==> src/rtl/mc_port_arbiter_if.sv <==
// Bus bundle between the requester array, the MC port and mc_port_arbiter.
// Optional statistics outputs are present when MC_ARB_STATS_EN is defined.
interface mc_port_arbiter_if #(
  parameter int unsigned NUM_REQ         = 4,
  parameter int unsigned MC_RTNCTL_WIDTH = 32
);
  // requester side
  logic [NUM_REQ-1:0]                 req_vld;
  logic [3*NUM_REQ-1:0]               req_cmd;
  logic [4*NUM_REQ-1:0]               req_scmd;
  logic [48*NUM_REQ-1:0]              req_vadr;
  logic [2*NUM_REQ-1:0]               req_size;
  logic [MC_RTNCTL_WIDTH*NUM_REQ-1:0] req_rtnctl;
  logic [64*NUM_REQ-1:0]              req_data;
  logic [NUM_REQ-1:0]                 req_stall;
  logic [NUM_REQ-1:0]                 rs_vld;
  logic [2:0]                         rs_cmd;
  logic [3:0]                         rs_scmd;
  logic [MC_RTNCTL_WIDTH-1:0]         rs_rtnctl;
  logic [63:0]                        rs_data;
  logic [NUM_REQ-1:0]                 rs_stall;
  // MC side
  logic                               mc_rq_vld;
  logic [2:0]                         mc_rq_cmd;
  logic [3:0]                         mc_rq_scmd;
  logic [47:0]                        mc_rq_vadr;
  logic [1:0]                         mc_rq_size;
  logic [MC_RTNCTL_WIDTH-1:0]         mc_rq_rtnctl;
  logic [63:0]                        mc_rq_data;
  logic                               mc_rq_flush;
  logic                               mc_rq_stall;
  logic                               mc_rs_vld;
  logic [2:0]                         mc_rs_cmd;
  logic [3:0]                         mc_rs_scmd;
  logic [MC_RTNCTL_WIDTH-1:0]         mc_rs_rtnctl;
  logic [63:0]                        mc_rs_data;
  logic                               mc_rs_stall;
`ifdef MC_ARB_STATS_EN
  logic [64*NUM_REQ-1:0]              grant_cnt;
  logic [63:0]                        mc_stall_cnt;
`endif

  modport slave (
`ifdef MC_ARB_STATS_EN
    output grant_cnt, mc_stall_cnt,
`endif
    input  req_vld, req_cmd, req_scmd, req_vadr, req_size, req_rtnctl, req_data, rs_stall,
    output req_stall, rs_vld, rs_cmd, rs_scmd, rs_rtnctl, rs_data,
    output mc_rq_vld, mc_rq_cmd, mc_rq_scmd, mc_rq_vadr, mc_rq_size, mc_rq_rtnctl, mc_rq_data,
    output mc_rq_flush, mc_rs_stall,
    input  mc_rq_stall, mc_rs_vld, mc_rs_cmd, mc_rs_scmd, mc_rs_rtnctl, mc_rs_data
  );

  modport master (
`ifdef MC_ARB_STATS_EN
    input  grant_cnt, mc_stall_cnt,
`endif
    output req_vld, req_cmd, req_scmd, req_vadr, req_size, req_rtnctl, req_data, rs_stall,
    input  req_stall, rs_vld, rs_cmd, rs_scmd, rs_rtnctl, rs_data,
    input  mc_rq_vld, mc_rq_cmd, mc_rq_scmd, mc_rq_vadr, mc_rq_size, mc_rq_rtnctl, mc_rq_data,
    input  mc_rq_flush, mc_rs_stall,
    output mc_rq_stall, mc_rs_vld, mc_rs_cmd, mc_rs_scmd, mc_rs_rtnctl, mc_rs_data
  );
endinterface

==> src/rtl/mc_port_arbiter.sv <==
// Round-robin sharing of one Convey MC port among NUM_REQ requesters; requester ID rides in the
// top rtnctl bits and steers responses back. Define MC_ARB_STATS_EN to add grant/stall counters.
module mc_port_arbiter #(
  parameter int unsigned NUM_REQ         = 4,
  parameter int unsigned ID_WID          = 2,
  parameter int unsigned MC_RTNCTL_WIDTH = 32
) (
  input  logic              clk,
  input  logic              reset,
  mc_port_arbiter_if.slave  bus
);
  localparam int unsigned LOW_W = MC_RTNCTL_WIDTH - ID_WID;
  localparam int unsigned CW    = ID_WID + 1;

  logic [ID_WID-1:0]          ptr;
  logic                       can_load;
  logic [NUM_REQ-1:0]         grant;
  logic                       found;
  logic [ID_WID-1:0]          gnt_idx;
  logic [CW-1:0]              cand;
  logic [2:0]                 sel_cmd;
  logic [3:0]                 sel_scmd;
  logic [47:0]                sel_vadr;
  logic [1:0]                 sel_size;
  logic [MC_RTNCTL_WIDTH-1:0] sel_rtnctl;
  logic [63:0]                sel_data;
  logic [NUM_REQ-1:0]         rs_hit;
  logic                       unused_rtnctl_id;

  logic                       rq_vld;
  logic [2:0]                 rq_cmd;
  logic [3:0]                 rq_scmd;
  logic [47:0]                rq_vadr;
  logic [1:0]                 rq_size;
  logic [MC_RTNCTL_WIDTH-1:0] rq_rtnctl;
  logic [63:0]                rq_data;
  logic [NUM_REQ-1:0]         rs_vld_q;
  logic [2:0]                 rs_cmd_q;
  logic [3:0]                 rs_scmd_q;
  logic [MC_RTNCTL_WIDTH-1:0] rs_rtnctl_q;
  logic [63:0]                rs_data_q;

  assign can_load = !rq_vld || !bus.mc_rq_stall;

  // Round-robin search starting at ptr, wrapping at NUM_REQ-1
  always_comb begin
    grant   = '0;
    found   = 1'b0;
    gnt_idx = '0;
    cand    = '0;
    if (can_load && !reset) begin
      for (int k = 0; k < NUM_REQ; k++) begin
        cand = CW'(ptr) + CW'(k);
        if (cand >= CW'(NUM_REQ)) cand = cand - CW'(NUM_REQ);
        if (!found && bus.req_vld[cand[ID_WID-1:0]]) begin
          found   = 1'b1;
          gnt_idx = cand[ID_WID-1:0];
        end
      end
    end
    if (found) grant[gnt_idx] = 1'b1;
  end

  // Field mux for the granted requester
  always_comb begin
    sel_cmd    = '0;
    sel_scmd   = '0;
    sel_vadr   = '0;
    sel_size   = '0;
    sel_rtnctl = '0;
    sel_data   = '0;
    for (int i = 0; i < NUM_REQ; i++) begin
      if (grant[i]) begin
        sel_cmd    = bus.req_cmd[3*i +: 3];
        sel_scmd   = bus.req_scmd[4*i +: 4];
        sel_vadr   = bus.req_vadr[48*i +: 48];
        sel_size   = bus.req_size[2*i +: 2];
        sel_rtnctl = bus.req_rtnctl[MC_RTNCTL_WIDTH*i +: MC_RTNCTL_WIDTH];
        sel_data   = bus.req_data[64*i +: 64];
      end
    end
  end

  // Requester-owned ID bits are overwritten, so their inbound values are intentionally dropped
  always_comb begin
    unused_rtnctl_id = 1'b0;
    for (int i = 0; i < NUM_REQ; i++)
      unused_rtnctl_id = unused_rtnctl_id ^ (^bus.req_rtnctl[MC_RTNCTL_WIDTH*i+LOW_W +: ID_WID]);
  end

  // Response decode; IDs with no matching requester produce no hit and are dropped
  always_comb begin
    rs_hit = '0;
    for (int i = 0; i < NUM_REQ; i++)
      rs_hit[i] = bus.mc_rs_vld && (bus.mc_rs_rtnctl[MC_RTNCTL_WIDTH-1 -: ID_WID] == ID_WID'(i));
  end

  always_ff @(posedge clk or posedge reset) begin
    if (reset) begin
      ptr       <= '0;
      rq_vld    <= 1'b0;
      rq_cmd    <= '0;
      rq_scmd   <= '0;
      rq_vadr   <= '0;
      rq_size   <= '0;
      rq_rtnctl <= '0;
      rq_data   <= '0;
    end else if (can_load) begin
      rq_vld <= found;
      if (found) begin
        ptr       <= (gnt_idx == ID_WID'(NUM_REQ - 1)) ? '0 : gnt_idx + ID_WID'(1);
        rq_cmd    <= sel_cmd;
        rq_scmd   <= sel_scmd;
        rq_vadr   <= sel_vadr;
        rq_size   <= sel_size;
        rq_rtnctl <= {gnt_idx, sel_rtnctl[LOW_W-1:0]};
        rq_data   <= sel_data;
      end
    end
  end

  always_ff @(posedge clk or posedge reset) begin
    if (reset) begin
      rs_vld_q    <= '0;
      rs_cmd_q    <= '0;
      rs_scmd_q   <= '0;
      rs_rtnctl_q <= '0;
      rs_data_q   <= '0;
    end else begin
      rs_vld_q <= rs_hit;
      if (|rs_hit) begin
        rs_cmd_q    <= bus.mc_rs_cmd;
        rs_scmd_q   <= bus.mc_rs_scmd;
        rs_rtnctl_q <= {{ID_WID{1'b0}}, bus.mc_rs_rtnctl[LOW_W-1:0]};
        rs_data_q   <= bus.mc_rs_data;
      end
    end
  end

`ifdef MC_ARB_STATS_EN
  logic [63:0] gcnt [NUM_REQ];
  logic [63:0] scnt;

  always_ff @(posedge clk or posedge reset) begin
    if (reset) begin
      for (int i = 0; i < NUM_REQ; i++) gcnt[i] <= '0;
      scnt <= '0;
    end else begin
      for (int i = 0; i < NUM_REQ; i++)
        if (grant[i]) gcnt[i] <= gcnt[i] + 64'd1;
      if (rq_vld && bus.mc_rq_stall) scnt <= scnt + 64'd1;
    end
  end

  always_comb begin
    bus.grant_cnt = '0;
    for (int i = 0; i < NUM_REQ; i++) bus.grant_cnt[64*i +: 64] = gcnt[i];
  end
  assign bus.mc_stall_cnt = scnt;
`endif

  assign bus.req_stall    = reset ? '1 : ~grant;
  assign bus.mc_rq_vld    = rq_vld;
  assign bus.mc_rq_cmd    = rq_cmd;
  assign bus.mc_rq_scmd   = rq_scmd;
  assign bus.mc_rq_vadr   = rq_vadr;
  assign bus.mc_rq_size   = rq_size;
  assign bus.mc_rq_rtnctl = rq_rtnctl;
  assign bus.mc_rq_data   = rq_data;
  assign bus.mc_rq_flush  = 1'b0;
  assign bus.mc_rs_stall  = |bus.rs_stall;
  assign bus.rs_vld       = rs_vld_q;
  assign bus.rs_cmd       = rs_cmd_q;
  assign bus.rs_scmd      = rs_scmd_q;
  assign bus.rs_rtnctl    = rs_rtnctl_q;
  assign bus.rs_data      = rs_data_q;
endmodule

==> src/flat_wrapper.sv <==
// flat-port wrapper written by rule: the top's interface ports become plain ports
module mc_port_arbiter_flat 
#(
  parameter int unsigned NUM_REQ         = 4,
  parameter int unsigned ID_WID          = 2,
  parameter int unsigned MC_RTNCTL_WIDTH = 32
)
  (clk, reset, bus_req_vld, bus_req_cmd, bus_req_scmd, bus_req_vadr, bus_req_size, bus_req_rtnctl, bus_req_data, bus_rs_stall, bus_req_stall, bus_rs_vld, bus_rs_cmd, bus_rs_scmd, bus_rs_rtnctl, bus_rs_data, bus_mc_rq_vld, bus_mc_rq_cmd, bus_mc_rq_scmd, bus_mc_rq_vadr, bus_mc_rq_size, bus_mc_rq_rtnctl, bus_mc_rq_data, bus_mc_rq_flush, bus_mc_rs_stall, bus_mc_rq_stall, bus_mc_rs_vld, bus_mc_rs_cmd, bus_mc_rs_scmd, bus_mc_rs_rtnctl, bus_mc_rs_data);
  mc_port_arbiter_if #(.NUM_REQ(NUM_REQ), .MC_RTNCTL_WIDTH(MC_RTNCTL_WIDTH)) bus_i ();
  input  logic clk;
  input  logic reset;
  input wire logic [$bits(bus_i.req_vld)-1:0] bus_req_vld;
  input wire logic [$bits(bus_i.req_cmd)-1:0] bus_req_cmd;
  input wire logic [$bits(bus_i.req_scmd)-1:0] bus_req_scmd;
  input wire logic [$bits(bus_i.req_vadr)-1:0] bus_req_vadr;
  input wire logic [$bits(bus_i.req_size)-1:0] bus_req_size;
  input wire logic [$bits(bus_i.req_rtnctl)-1:0] bus_req_rtnctl;
  input wire logic [$bits(bus_i.req_data)-1:0] bus_req_data;
  input wire logic [$bits(bus_i.rs_stall)-1:0] bus_rs_stall;
  output wire logic [$bits(bus_i.req_stall)-1:0] bus_req_stall;
  output wire logic [$bits(bus_i.rs_vld)-1:0] bus_rs_vld;
  output wire logic [$bits(bus_i.rs_cmd)-1:0] bus_rs_cmd;
  output wire logic [$bits(bus_i.rs_scmd)-1:0] bus_rs_scmd;
  output wire logic [$bits(bus_i.rs_rtnctl)-1:0] bus_rs_rtnctl;
  output wire logic [$bits(bus_i.rs_data)-1:0] bus_rs_data;
  output wire logic [$bits(bus_i.mc_rq_vld)-1:0] bus_mc_rq_vld;
  output wire logic [$bits(bus_i.mc_rq_cmd)-1:0] bus_mc_rq_cmd;
  output wire logic [$bits(bus_i.mc_rq_scmd)-1:0] bus_mc_rq_scmd;
  output wire logic [$bits(bus_i.mc_rq_vadr)-1:0] bus_mc_rq_vadr;
  output wire logic [$bits(bus_i.mc_rq_size)-1:0] bus_mc_rq_size;
  output wire logic [$bits(bus_i.mc_rq_rtnctl)-1:0] bus_mc_rq_rtnctl;
  output wire logic [$bits(bus_i.mc_rq_data)-1:0] bus_mc_rq_data;
  output wire logic [$bits(bus_i.mc_rq_flush)-1:0] bus_mc_rq_flush;
  output wire logic [$bits(bus_i.mc_rs_stall)-1:0] bus_mc_rs_stall;
  input wire logic [$bits(bus_i.mc_rq_stall)-1:0] bus_mc_rq_stall;
  input wire logic [$bits(bus_i.mc_rs_vld)-1:0] bus_mc_rs_vld;
  input wire logic [$bits(bus_i.mc_rs_cmd)-1:0] bus_mc_rs_cmd;
  input wire logic [$bits(bus_i.mc_rs_scmd)-1:0] bus_mc_rs_scmd;
  input wire logic [$bits(bus_i.mc_rs_rtnctl)-1:0] bus_mc_rs_rtnctl;
  input wire logic [$bits(bus_i.mc_rs_data)-1:0] bus_mc_rs_data;
  assign bus_i.req_vld = bus_req_vld;
  assign bus_i.req_cmd = bus_req_cmd;
  assign bus_i.req_scmd = bus_req_scmd;
  assign bus_i.req_vadr = bus_req_vadr;
  assign bus_i.req_size = bus_req_size;
  assign bus_i.req_rtnctl = bus_req_rtnctl;
  assign bus_i.req_data = bus_req_data;
  assign bus_i.rs_stall = bus_rs_stall;
  assign bus_req_stall = bus_i.req_stall;
  assign bus_rs_vld = bus_i.rs_vld;
  assign bus_rs_cmd = bus_i.rs_cmd;
  assign bus_rs_scmd = bus_i.rs_scmd;
  assign bus_rs_rtnctl = bus_i.rs_rtnctl;
  assign bus_rs_data = bus_i.rs_data;
  assign bus_mc_rq_vld = bus_i.mc_rq_vld;
  assign bus_mc_rq_cmd = bus_i.mc_rq_cmd;
  assign bus_mc_rq_scmd = bus_i.mc_rq_scmd;
  assign bus_mc_rq_vadr = bus_i.mc_rq_vadr;
  assign bus_mc_rq_size = bus_i.mc_rq_size;
  assign bus_mc_rq_rtnctl = bus_i.mc_rq_rtnctl;
  assign bus_mc_rq_data = bus_i.mc_rq_data;
  assign bus_mc_rq_flush = bus_i.mc_rq_flush;
  assign bus_mc_rs_stall = bus_i.mc_rs_stall;
  assign bus_i.mc_rq_stall = bus_mc_rq_stall;
  assign bus_i.mc_rs_vld = bus_mc_rs_vld;
  assign bus_i.mc_rs_cmd = bus_mc_rs_cmd;
  assign bus_i.mc_rs_scmd = bus_mc_rs_scmd;
  assign bus_i.mc_rs_rtnctl = bus_mc_rs_rtnctl;
  assign bus_i.mc_rs_data = bus_mc_rs_data;
  mc_port_arbiter #(.NUM_REQ(NUM_REQ), .ID_WID(ID_WID), .MC_RTNCTL_WIDTH(MC_RTNCTL_WIDTH)) u_core (.clk(clk), .reset(reset), .bus(bus_i));
endmodule
==> config.mk <==
export PLATFORM = asap7
export DESIGN_NAME = mc_port_arbiter_flat
export DESIGN_NICKNAME = d
export VERILOG_FILES = /design/src/rtl/mc_port_arbiter_if.sv /design/src/rtl/mc_port_arbiter.sv /design/src/flat_wrapper.sv
export SDC_FILE = /design/constraint.sdc
export NUM_CORES = 1
export LEC_CHECK = 0
export CAP_MARGIN = 20
export CORE_AREA = 1 1 33 33.2
export CORNER = BC
export CTS_BUF_LIST = BUFx16f_ASAP7_75t_R
export CTS_CLUSTER_DIAMETER = 20
export CTS_CLUSTER_SIZE = 14
export DETAILED_ROUTE_END_ITERATION = 8
export DIE_AREA = 0 0 34 34.2
export DONT_BUFFER_PORTS = 1
export HOLD_SLACK_MARGIN = 3.0
export PLACE_DENSITY = 0.38
export SLEW_MARGIN = 20
export SYNTH_ARGS = -nofsm -noshare
export SYNTH_HDL_FRONTEND = slang
export SYNTH_SLANG_ARGS = --single-unit
==> constraint.sdc <==
# times in ps, capacitances in fF
create_clock -name clk -period 790 [get_ports clk]
set_input_delay 118.5 -clock clk [delete_from_list [all_inputs] [get_ports clk]]
set_output_delay 118.5 -clock clk [all_outputs]
set_load 3 [all_outputs]
==> out/metrics.yaml, run 1 <==
timing:
  drv_slew: 0
  skew_ps: 6.86
  layout_setup_ws_ps: 215
  rsz0062_at_grt: "no"
  fin_crit_ps: 575
  hold-worst-slack_ps: 48.7
  max_freq_ghz: 1.74
  slew_headroom_pct: 20.3
  finalCritPeriodShare_pct: 72.7
  worst_pin_slew_ps: 255
  finalHoldViolations: 0
  tns_ps: 0
  setup_viol_count_final: 0
power:
  swShare_pct: 36.0
  p_seq_share_pct: 34.4
  combPwrFrac_pct: 38.3
  p_switching_uw: 606
  clkPwrFrac_pct: 27.3
  powerDensity_nw_per_um2: 6750
  power.total_mw: 1.68
  power.internal_mw: 1.08
  irDropWorstVdd_uv: 2300
  p_leak_nw: 113
cts:
  cts_tree: "built"
  ctsResizeCount: 0
  htreeDepth: 1
  cts_setup_buffers: 0
  clk_latency_ps: 62
  numCtsBuffers: 22
  root_buffer: "BUFx16f"
  clock_path_buffers: 3
  path_clk_slew_ps: 10
  ctsHoldBuffers: 0
  clkSinkCount: 261
synth:
  ys_seq_area_share_pct: 43.0
  ys_top_cells_by_area: "DFFASRHQNx1 (43%), OA22x2 (9.6%), OA21x2 (7.4%), INVx1 (7.1%), AO21x1 (5.7%)"
  syn_area_sq_um: 230
  synth_top_area_share_pct: 43.0
  yosys.area.top_type: "DFFASRHQNx1"
  synthCells: 1727
  avgSynthCellArea_sq_um: 0.133
  synth-seq-cells: 261
  synth_cell_type_count: 25
  yosysWarnings: 1
die:
  dieHeight_microns: 34.2
  rows: 118
  core_sq_um: 1020
  dieWidth_microns: 34
  io_pins: 994
  start_util_pct: 22.6
  die-area_sq_um: 1160
critical_path:
  worstPathArrival_ps: 456
  path_max_fanout: 61
  endpoint_kind: "output pin"
  startpoint_type: "primary input"
  cp_data_required_time_ps: 672
  critPathKind: "in -> out"
detailed_routing:
  drcViolationCount: 0
  first_iter_violations: 525
  drt-total-wl_mm: 9.55
  via_per_inst: 8.29
  vias: 18000
  ant_nets: 0
  drt-pass1-iter-count: 4
  wl_per_cell_microns: 4.40
global_routing:
  grt_usage_pct: 9.19
  gr-total-overflow: 0
  grt_pass1_wl_mm: 12.5
  grt_pass1_vias: 15800
  grt_max_degree: 207
placement:
  dp_hpwl_mm: 7.15
  place_ws_ps: 228
  port_buffers: 0
  placed_area_sq_um: 240
  globalplace.congestion: 0.587
  dpl.cell_count: 2142
layout:
  drive_above_1_share_pct: 30.9
  layout_common_cells: "INVx1 (370), DFFASRHQNx1 (261), TIEHIx1 (261), OA21x2 (167), OA22x2 (151)"
  diodes: 0
  final_area_sq_um: 250
  fin_nets: 2603
  final_cells: 2172
  final_common_cell: "INVx1"
  syn_to_final_growth_pct: 8.51
  utilization_pct: 24.5
worst_hold_path:
  min_path_type: "reg -> reg"
flow_run:
  drv_cap: 0
run_status:
  outcome: "finished, final reports clean"
==> final timing paths <==
kind / startpoint / endpoint / slack, ps / depth (start not counted)
worst max-delay path: bus_req_vld[1] / bus_req_stall[2] / 215 / 5
worst min-delay path: u_core.ptr[0] / u_core.ptr[0] / 49 / 1
worst max register to register: u_core.ptr[0] / u_core.bus.mc_rq_data[63] / 327 / 8
worst min register to register: u_core.ptr[0] / u_core.ptr[0] / 49 / 1
max in group asynchronous: reset / u_core.bus.rs_data[4] / 589 / 3
min in group asynchronous: reset / u_core.bus.mc_rq_data[25] / 70 / 1
==> logic make-up after synthesis <==
| group | synth area share, % |
|---|---|
| AOI/OAI and AO/OA | 35.3 |
| other | 0.0380 |
| DFF | 43.0 |
| buffers and inverters | 12.2 |
| and+or+nand+nor | 9.41 |
==> worst max-delay path: stages <==
cell and delay, ps:
INVx1 6, OA211x2 85, OA21x2 65, AND3x1 94, INVx1 37
==> power by group through the flow <==
stage | Clock, mW | Sequential, mW | Combinational, mW
after floorplan | 0 | 0.596 | 0.554
after detailed placement | 0 | 0.589 | 0.631
after global placement | 0 | 0.588 | 0.629
final | 0.460 | 0.580 | 0.644
after CTS | 0.474 | 0.580 | 0.632
after global routing | 0.487 | 0.583 | 0.673
==> routing by layer <==
| metal | share of wire, % | vias up | track usage (%) | wire, microns |
|---|---|---|---|---|
| M7 | 0 | - | 0 | 0 |
| M6 | 0 | 0 | 0 | 0 |
| M5 | 8.9 | 10 | 4.80 | 853 |
| M4 | 20 | 579 | 8.67 | 1950 |
| M3 | 39 | 1809 | 15.3 | 3700 |
| M2 | 32 | 9676 | 17.4 | 3050 |
| M1 | - | 5938 | - | - |
==> registers in the layout (all words and copies together) (netlist names), 4 cells and up <==
name	count
u_core.bus.mc_rq_vadr	48
u_core.bus.rs_data	64
u_core.bus.mc_rq_data	64
u_core.bus.mc_rq_rtnctl	32
u_core.bus.rs_vld	4
u_core.bus.rs_rtnctl	30
u_core.bus.mc_rq_scmd	4
u_core.bus.rs_scmd	4
==> cell type report <==
cell class,count,area (sq um)
Fill cell,4545,769
Multi-Input combinational cell,934,103
Sequential cell,261,98.9
Inverter,371,16.3
Tie cell,264,11.5
Tap cell,296,8.63
Clock buffer,23,7.38
Timing Repair Buffer,22,3.79
Clock inverter,1,0.0875
==> synthesized netlist by cell type <==
cell type,instances
OA211x2,62
AO32x1,59
AO21x2,1
AO221x1,63
INVx1,371
AO222x2,29
AND3x2,1
OR4x1,1
BUFx6f,1
OAI21x1,2
OA21x2,167
OR2x2,1
AO21x1,151
DFFASRHQNx1,261
TIELOx1,1
NAND2x1,104
BUFx3,16
BUFx4f,1
OR3x1,2
AOI21x1,2
OA22x2,151
AND3x1,21
BUFx2,141
AND2x2,117
TIEHIx1,1
(Power assumes the default switching activity.)
==> run 2: changes to the inputs <==
- clock period: 790 -> 530 ps (I/O delays scaled with it)
==> out/metrics.yaml, run 2 (same netlist as run 1, synthesis figures left out) <==
run_status:
  outcome: "finished, final reports clean"
layout:
  diodes: 0
  fin_nets: 2612
  seq_area_sq_um: 98.9
  multi_input_area_sq_um: 103
  layout_common_cells: "INVx1 (370), DFFASRHQNx1 (261), TIEHIx1 (261), OA21x2 (167), OA22x2 (151)"
  utilization_pct: 24.5
  final_common_cell: "INVx1"
  nFillCells: 4502
  syn_to_final_growth_pct: 8.46
  drive_above_1_share_pct: 31.2
detailed_routing:
  first_iter_violations: 521
  wl_per_cell_microns: 4.37
  drt-pass1-iter-count: 4
  ant_nets: 0
  via_per_inst: 8.31
  drcViolationCount: 0
  drt-total-wl_mm: 9.54
  vias: 18100
critical_path:
  regToRegSetupSlack_ps: 126
  startpoint_type: "flop"
  worstSetupEndpoint: "bus_req_stall[0]"
  worstPathArrival_ps: 330
  r2r-start: "u_core.ptr[0]"
  crit_start: "u_core.ptr[0]"
  regToRegEndpoint: "u_core.bus.mc_rq_data[53]"
  cp_data_required_time_ps: 451
  r2r_cells: 8
  path_max_fanout: 35
  critPathKind: "reg -> out"
  endpoint_kind: "output pin"
cts:
  clock_path_buffers: 3
  ctsResizeCount: 0
  clkSinkCount: 261
  cts_tree: "built"
  path_clk_slew_ps: 11
  numCtsBuffers: 22
  root_buffer: "BUFx16f"
  cts_setup_buffers: 0
  ctsHoldBuffers: 0
  clk_latency_ps: 64
  htreeDepth: 1
global_routing:
  grt_max_degree: 207
  gr-total-overflow: 0
  grt_pass1_vias: 15800
  grt_pass1_wl_mm: 12.5
  grt_usage_pct: 9.18
placement:
  place_ws_ps: 126
  port_buffers: 0
  globalplace.congestion: 0.595
  dp_hpwl_mm: 7.40
timing:
  fin_crit_ps: 409
  finalHoldViolations: 0
  finalCritPeriodShare_pct: 77.2
  worst_pin_slew_ps: 241
  layout_setup_ws_ps: 121
  rsz0062_at_grt: "no"
  tns_ps: 0
  setup_viol_count_final: 0
  drv_slew: 0
  skew_ps: 10.0
  max_freq_ghz: 2.44
  slew_headroom_pct: 24.6
worst_hold_path:
  min_path_type: "in -> reg"
power:
  p_leak_nw: 113
  powerDensity_nw_per_um2: 9990
  irDropWorstVdd_uv: 3090
  power.total_mw: 2.49
die:
  start_util_pct: 22.6
  core_sq_um: 1020
  dieHeight_microns: 34.2
  dieWidth_microns: 34
  io_pins: 994
  die-area_sq_um: 1160
  rows: 118
flow_run:
  drv_cap: 0
-- run 2: area by class of cell --
cell class                      instances  area share, %
Clock buffer                           23           2.96
Clock inverter                          1         0.0351
Inverter                              371           6.53
Multi-Input combinational cell        934           41.3
Sequential cell                       261           39.7
Tap cell                              296           3.46
Tie cell                              264           4.63
Timing Repair Buffer                   31           1.46
-- run 2: critical path: stages (launching register included) --
cell,delay (ps)
DFFASRHQNx1,54
NAND2x1,19
AO21x2,41
BUFx3,42
OAI21x1,24
AND3x2,42
INVx1,31
-- run 2: per-layer routing --
metal / vias to the layer above / routed length, microns / track usage (%)
M1: 5956 / - / -
M2: 9799 / 3100 / 17.6
M3: 1807 / 3660 / 15.1
M4: 559 / 1930 / 8.75
M5: 12 / 850 / 4.81
M6: 0 / 0 / 0
M7: - / 0 / 0
-- run 2: how the worst min path moves through the flow --
stage / cells past startpoint / end / from / slack [ps]
2_1_floorplan: 1 / u_core.ptr[0] / u_core.ptr[0] / 46
3_3_place_gp: 1 / u_core.ptr[0] / u_core.ptr[0] / 49
3_5_place_dp: 1 / u_core.ptr[0] / u_core.ptr[0] / 50
4_1_cts: 1 / u_core.bus.mc_rq_vld / bus_mc_rq_stall / 6
5_1_grt: 1 / u_core.bus.mc_rq_vld / bus_mc_rq_stall / 10
6_report: 1 / u_core.bus.mc_rq_vld / bus_mc_rq_stall / 16
-- run 2: where the power goes --
group,total [mW],switching [mW],leakage (nW),internal (mW)
sequential,0.865,0.0401,31.2,0.824
combinational,0.946,0.572,73.8,0.374
clock,0.683,0.288,7.57,0.395
total,2.49,0.900,113,1.59
-- run 2: metrics by stage --
stage | hold slack (ps) | instances | cell area, sq um
3_5_place_dp | 50.4 | 2155 | 241
6_report | 16.3 | 2181 | 250
5_1_grt | 10.1 | 2181 | 250
3_3_place_gp | 49.2 | 2155 | 241
2_1_floorplan | 45.7 | 1989 | 242
4_1_cts | 5.54 | 2179 | 249
==> run 3: changes to the inputs <==
- clock period: 530 -> 420 ps (I/O delays scaled with it)
==> out/metrics.yaml, run 3 (same netlist as run 1, synthesis figures left out) <==
timing:
  rsz0062_at_grt: "no"
  slew_headroom_pct: 21.0
  fin_crit_ps: 389
  max_freq_ghz: 2.57
  worst_pin_slew_ps: 253
  skew_ps: 8.43
  hold-worst-slack_ps: 10.9
  finalHoldViolations: 0
  drv_slew: 0
  tns_ps: 0
  finalCritPeriodShare_pct: 92.7
  setup_viol_count_final: 0
layout:
  utilization_pct: 25.4
  final_common_cell: "INVx1"
  final_cells: 2313
  fin_nets: 2744
  diodes: 0
  syn_to_final_growth_pct: 12.7
  drive_above_1_share_pct: 35.7
  final_area_sq_um: 259
  layout_common_cells: "INVx1 (370), DFFASRHQNx1 (261), TIEHIx1 (261), OA21x2 (167), OA22x2 (151)"
power:
  powerDensity_nw_per_um2: 12300
  power.internal_mw: 2.05
  p_switching_mw: 1.15
  clkPwrFrac_pct: 27.1
  combPwrFrac_pct: 38.8
  p_seq_share_pct: 34.1
  p_leak_nw: 119
  irDropWorstVdd_uv: 4440
  swShare_pct: 36.0
cts:
  numCtsBuffers: 22
  htreeDepth: 1
  ctsResizeCount: 0
  clkSinkCount: 261
  cts_tree: "built"
  clk_latency_ps: 63
  path_clk_slew_ps: 11
  root_buffer: "BUFx16f"
  clock_path_buffers: 3
detailed_routing:
  vias: 18700
  drcViolationCount: 0
  routed-wl-m3_mm: 3.83
  wl_m2_mm: 3.11
  first_iter_violations: 512
  dr_wl_m4_mm: 1.86
  drt-total-wl_mm: 9.68
  drt-pass1-iter-count: 4
  ant_nets: 0
  via_per_inst: 8.10
  wl_per_cell_microns: 4.19
critical_path:
  cpLargestDelayFamily: "compound AO/OA/AOI/OAI gates"
  startpoint_type: "flop"
  critPathKind: "reg -> out"
  worstPathArrival_ps: 326
  cp_data_required_time_ps: 357
  crit_chain: "NAND2x1 -> AO21x2 -> OA21x2 -> AND3x1 -> INVx1 -> BUFx3"
  endpoint_kind: "output pin"
  crit_slowest_cell: "AND3x1"
  cp.buffers_inverters: 2
  max_stage_delay_ps: 61
  path_max_fanout: 23
flow_run:
  drv_cap: 0
run_status:
  outcome: "finished, final reports clean"
die:
  die-area_sq_um: 1160
  start_util_pct: 22.6
  dieWidth_microns: 34
  core_sq_um: 1020
  rows: 118
  dieHeight_microns: 34.2
  io_pins: 994
global_routing:
  grt_pass1_vias: 16800
  grt_max_degree: 207
  gr-total-overflow: 0
  grt_usage_pct: 9.38
  grt_pass1_wl_mm: 12.8
placement:
  globalplace.congestion: 0.593
  placed_area_sq_um: 243
  dp_hpwl_mm: 7.57
  dpl.cell_count: 2171
  port_buffers: 0
worst_hold_path:
  min_path_type: "in -> reg"
==> run 3: cell count changes in the layout (fill, tap and decap cells not counted), sizes merged <==
cell,previous run,this run
BUF,54,186
==> run 3: final timing paths <==
check | slack [ps] | to | depth (start not counted) | start
setup / recovery | 31 | bus_req_stall[2] | 6 | u_core.ptr[0]
hold / removal | 11 | u_core.bus.rs_data[1] | 3 | bus_mc_rs_data[1]
setup reg to reg | 42 | u_core.bus.mc_rq_data[41] | 7 | u_core.ptr[0]
hold reg to reg | 47 | u_core.ptr[0] | 1 | u_core.ptr[0]
max in group asynchronous | 263 | u_core.bus.mc_rq_rtnctl[4] | 3 | reset
min in group asynchronous | 21 | u_core.bus.mc_rq_data[3] | 2 | reset
==> run 3: tightest hold or removal path, stage by stage <==
cell and delay [ps]:
INVx1 4, NAND2x1 5, OA21x2 11
==> run 3: metrics by stage <==
step	setup WS (ps)	total power, mW
final	30.6	3.20
after global routing	14.0	3.31
after CTS	17.5	3.22
after detailed placement	65.9	2.30
after global placement	67.3	2.30
after floorplan	113	2.15
==> run 3: power groups by stage <==
stage / Combinational (mW) / Sequential (mW) / Clock, mW
2_1_floorplan: 1.04 / 1.11 / 0
4_1_cts: 1.24 / 1.09 / 0.889
3_3_place_gp: 1.19 / 1.11 / 0
5_1_grt: 1.30 / 1.10 / 0.918
6_report: 1.24 / 1.09 / 0.866
3_5_place_dp: 1.19 / 1.11 / 0
==> run 3: timing repair <==
action / CTS / global route
setup buffers: 0 / 0
hold buffers: 116 / 0
hold endpoints to repair: 132 / 0
==> run 3: final cells by class <==
| type | instances | area [sq um] |
|---|---|---|
| multi-input combinational | 934 | 103 |
| sequential | 261 | 98.9 |
| inverter | 371 | 16.3 |
| timing repair buffer | 163 | 13.3 |
| fill | 4658 | 759 |
| clock inverter | 1 | 0.0875 |
| tie | 264 | 11.5 |
| tap | 296 | 8.63 |
| clock buffer | 23 | 7.38 |
==> run 3: per-layer routing <==
layer	vias to the layer above	part of all wire, %	global-route usage, %
M7	-	0.010	0
M6	8	0.28	0.254
M5	16	8.8	4.88
M4	555	19	7.92
M3	1923	40	16.0
M2	10000	32	18.1
M1	6220	-	-
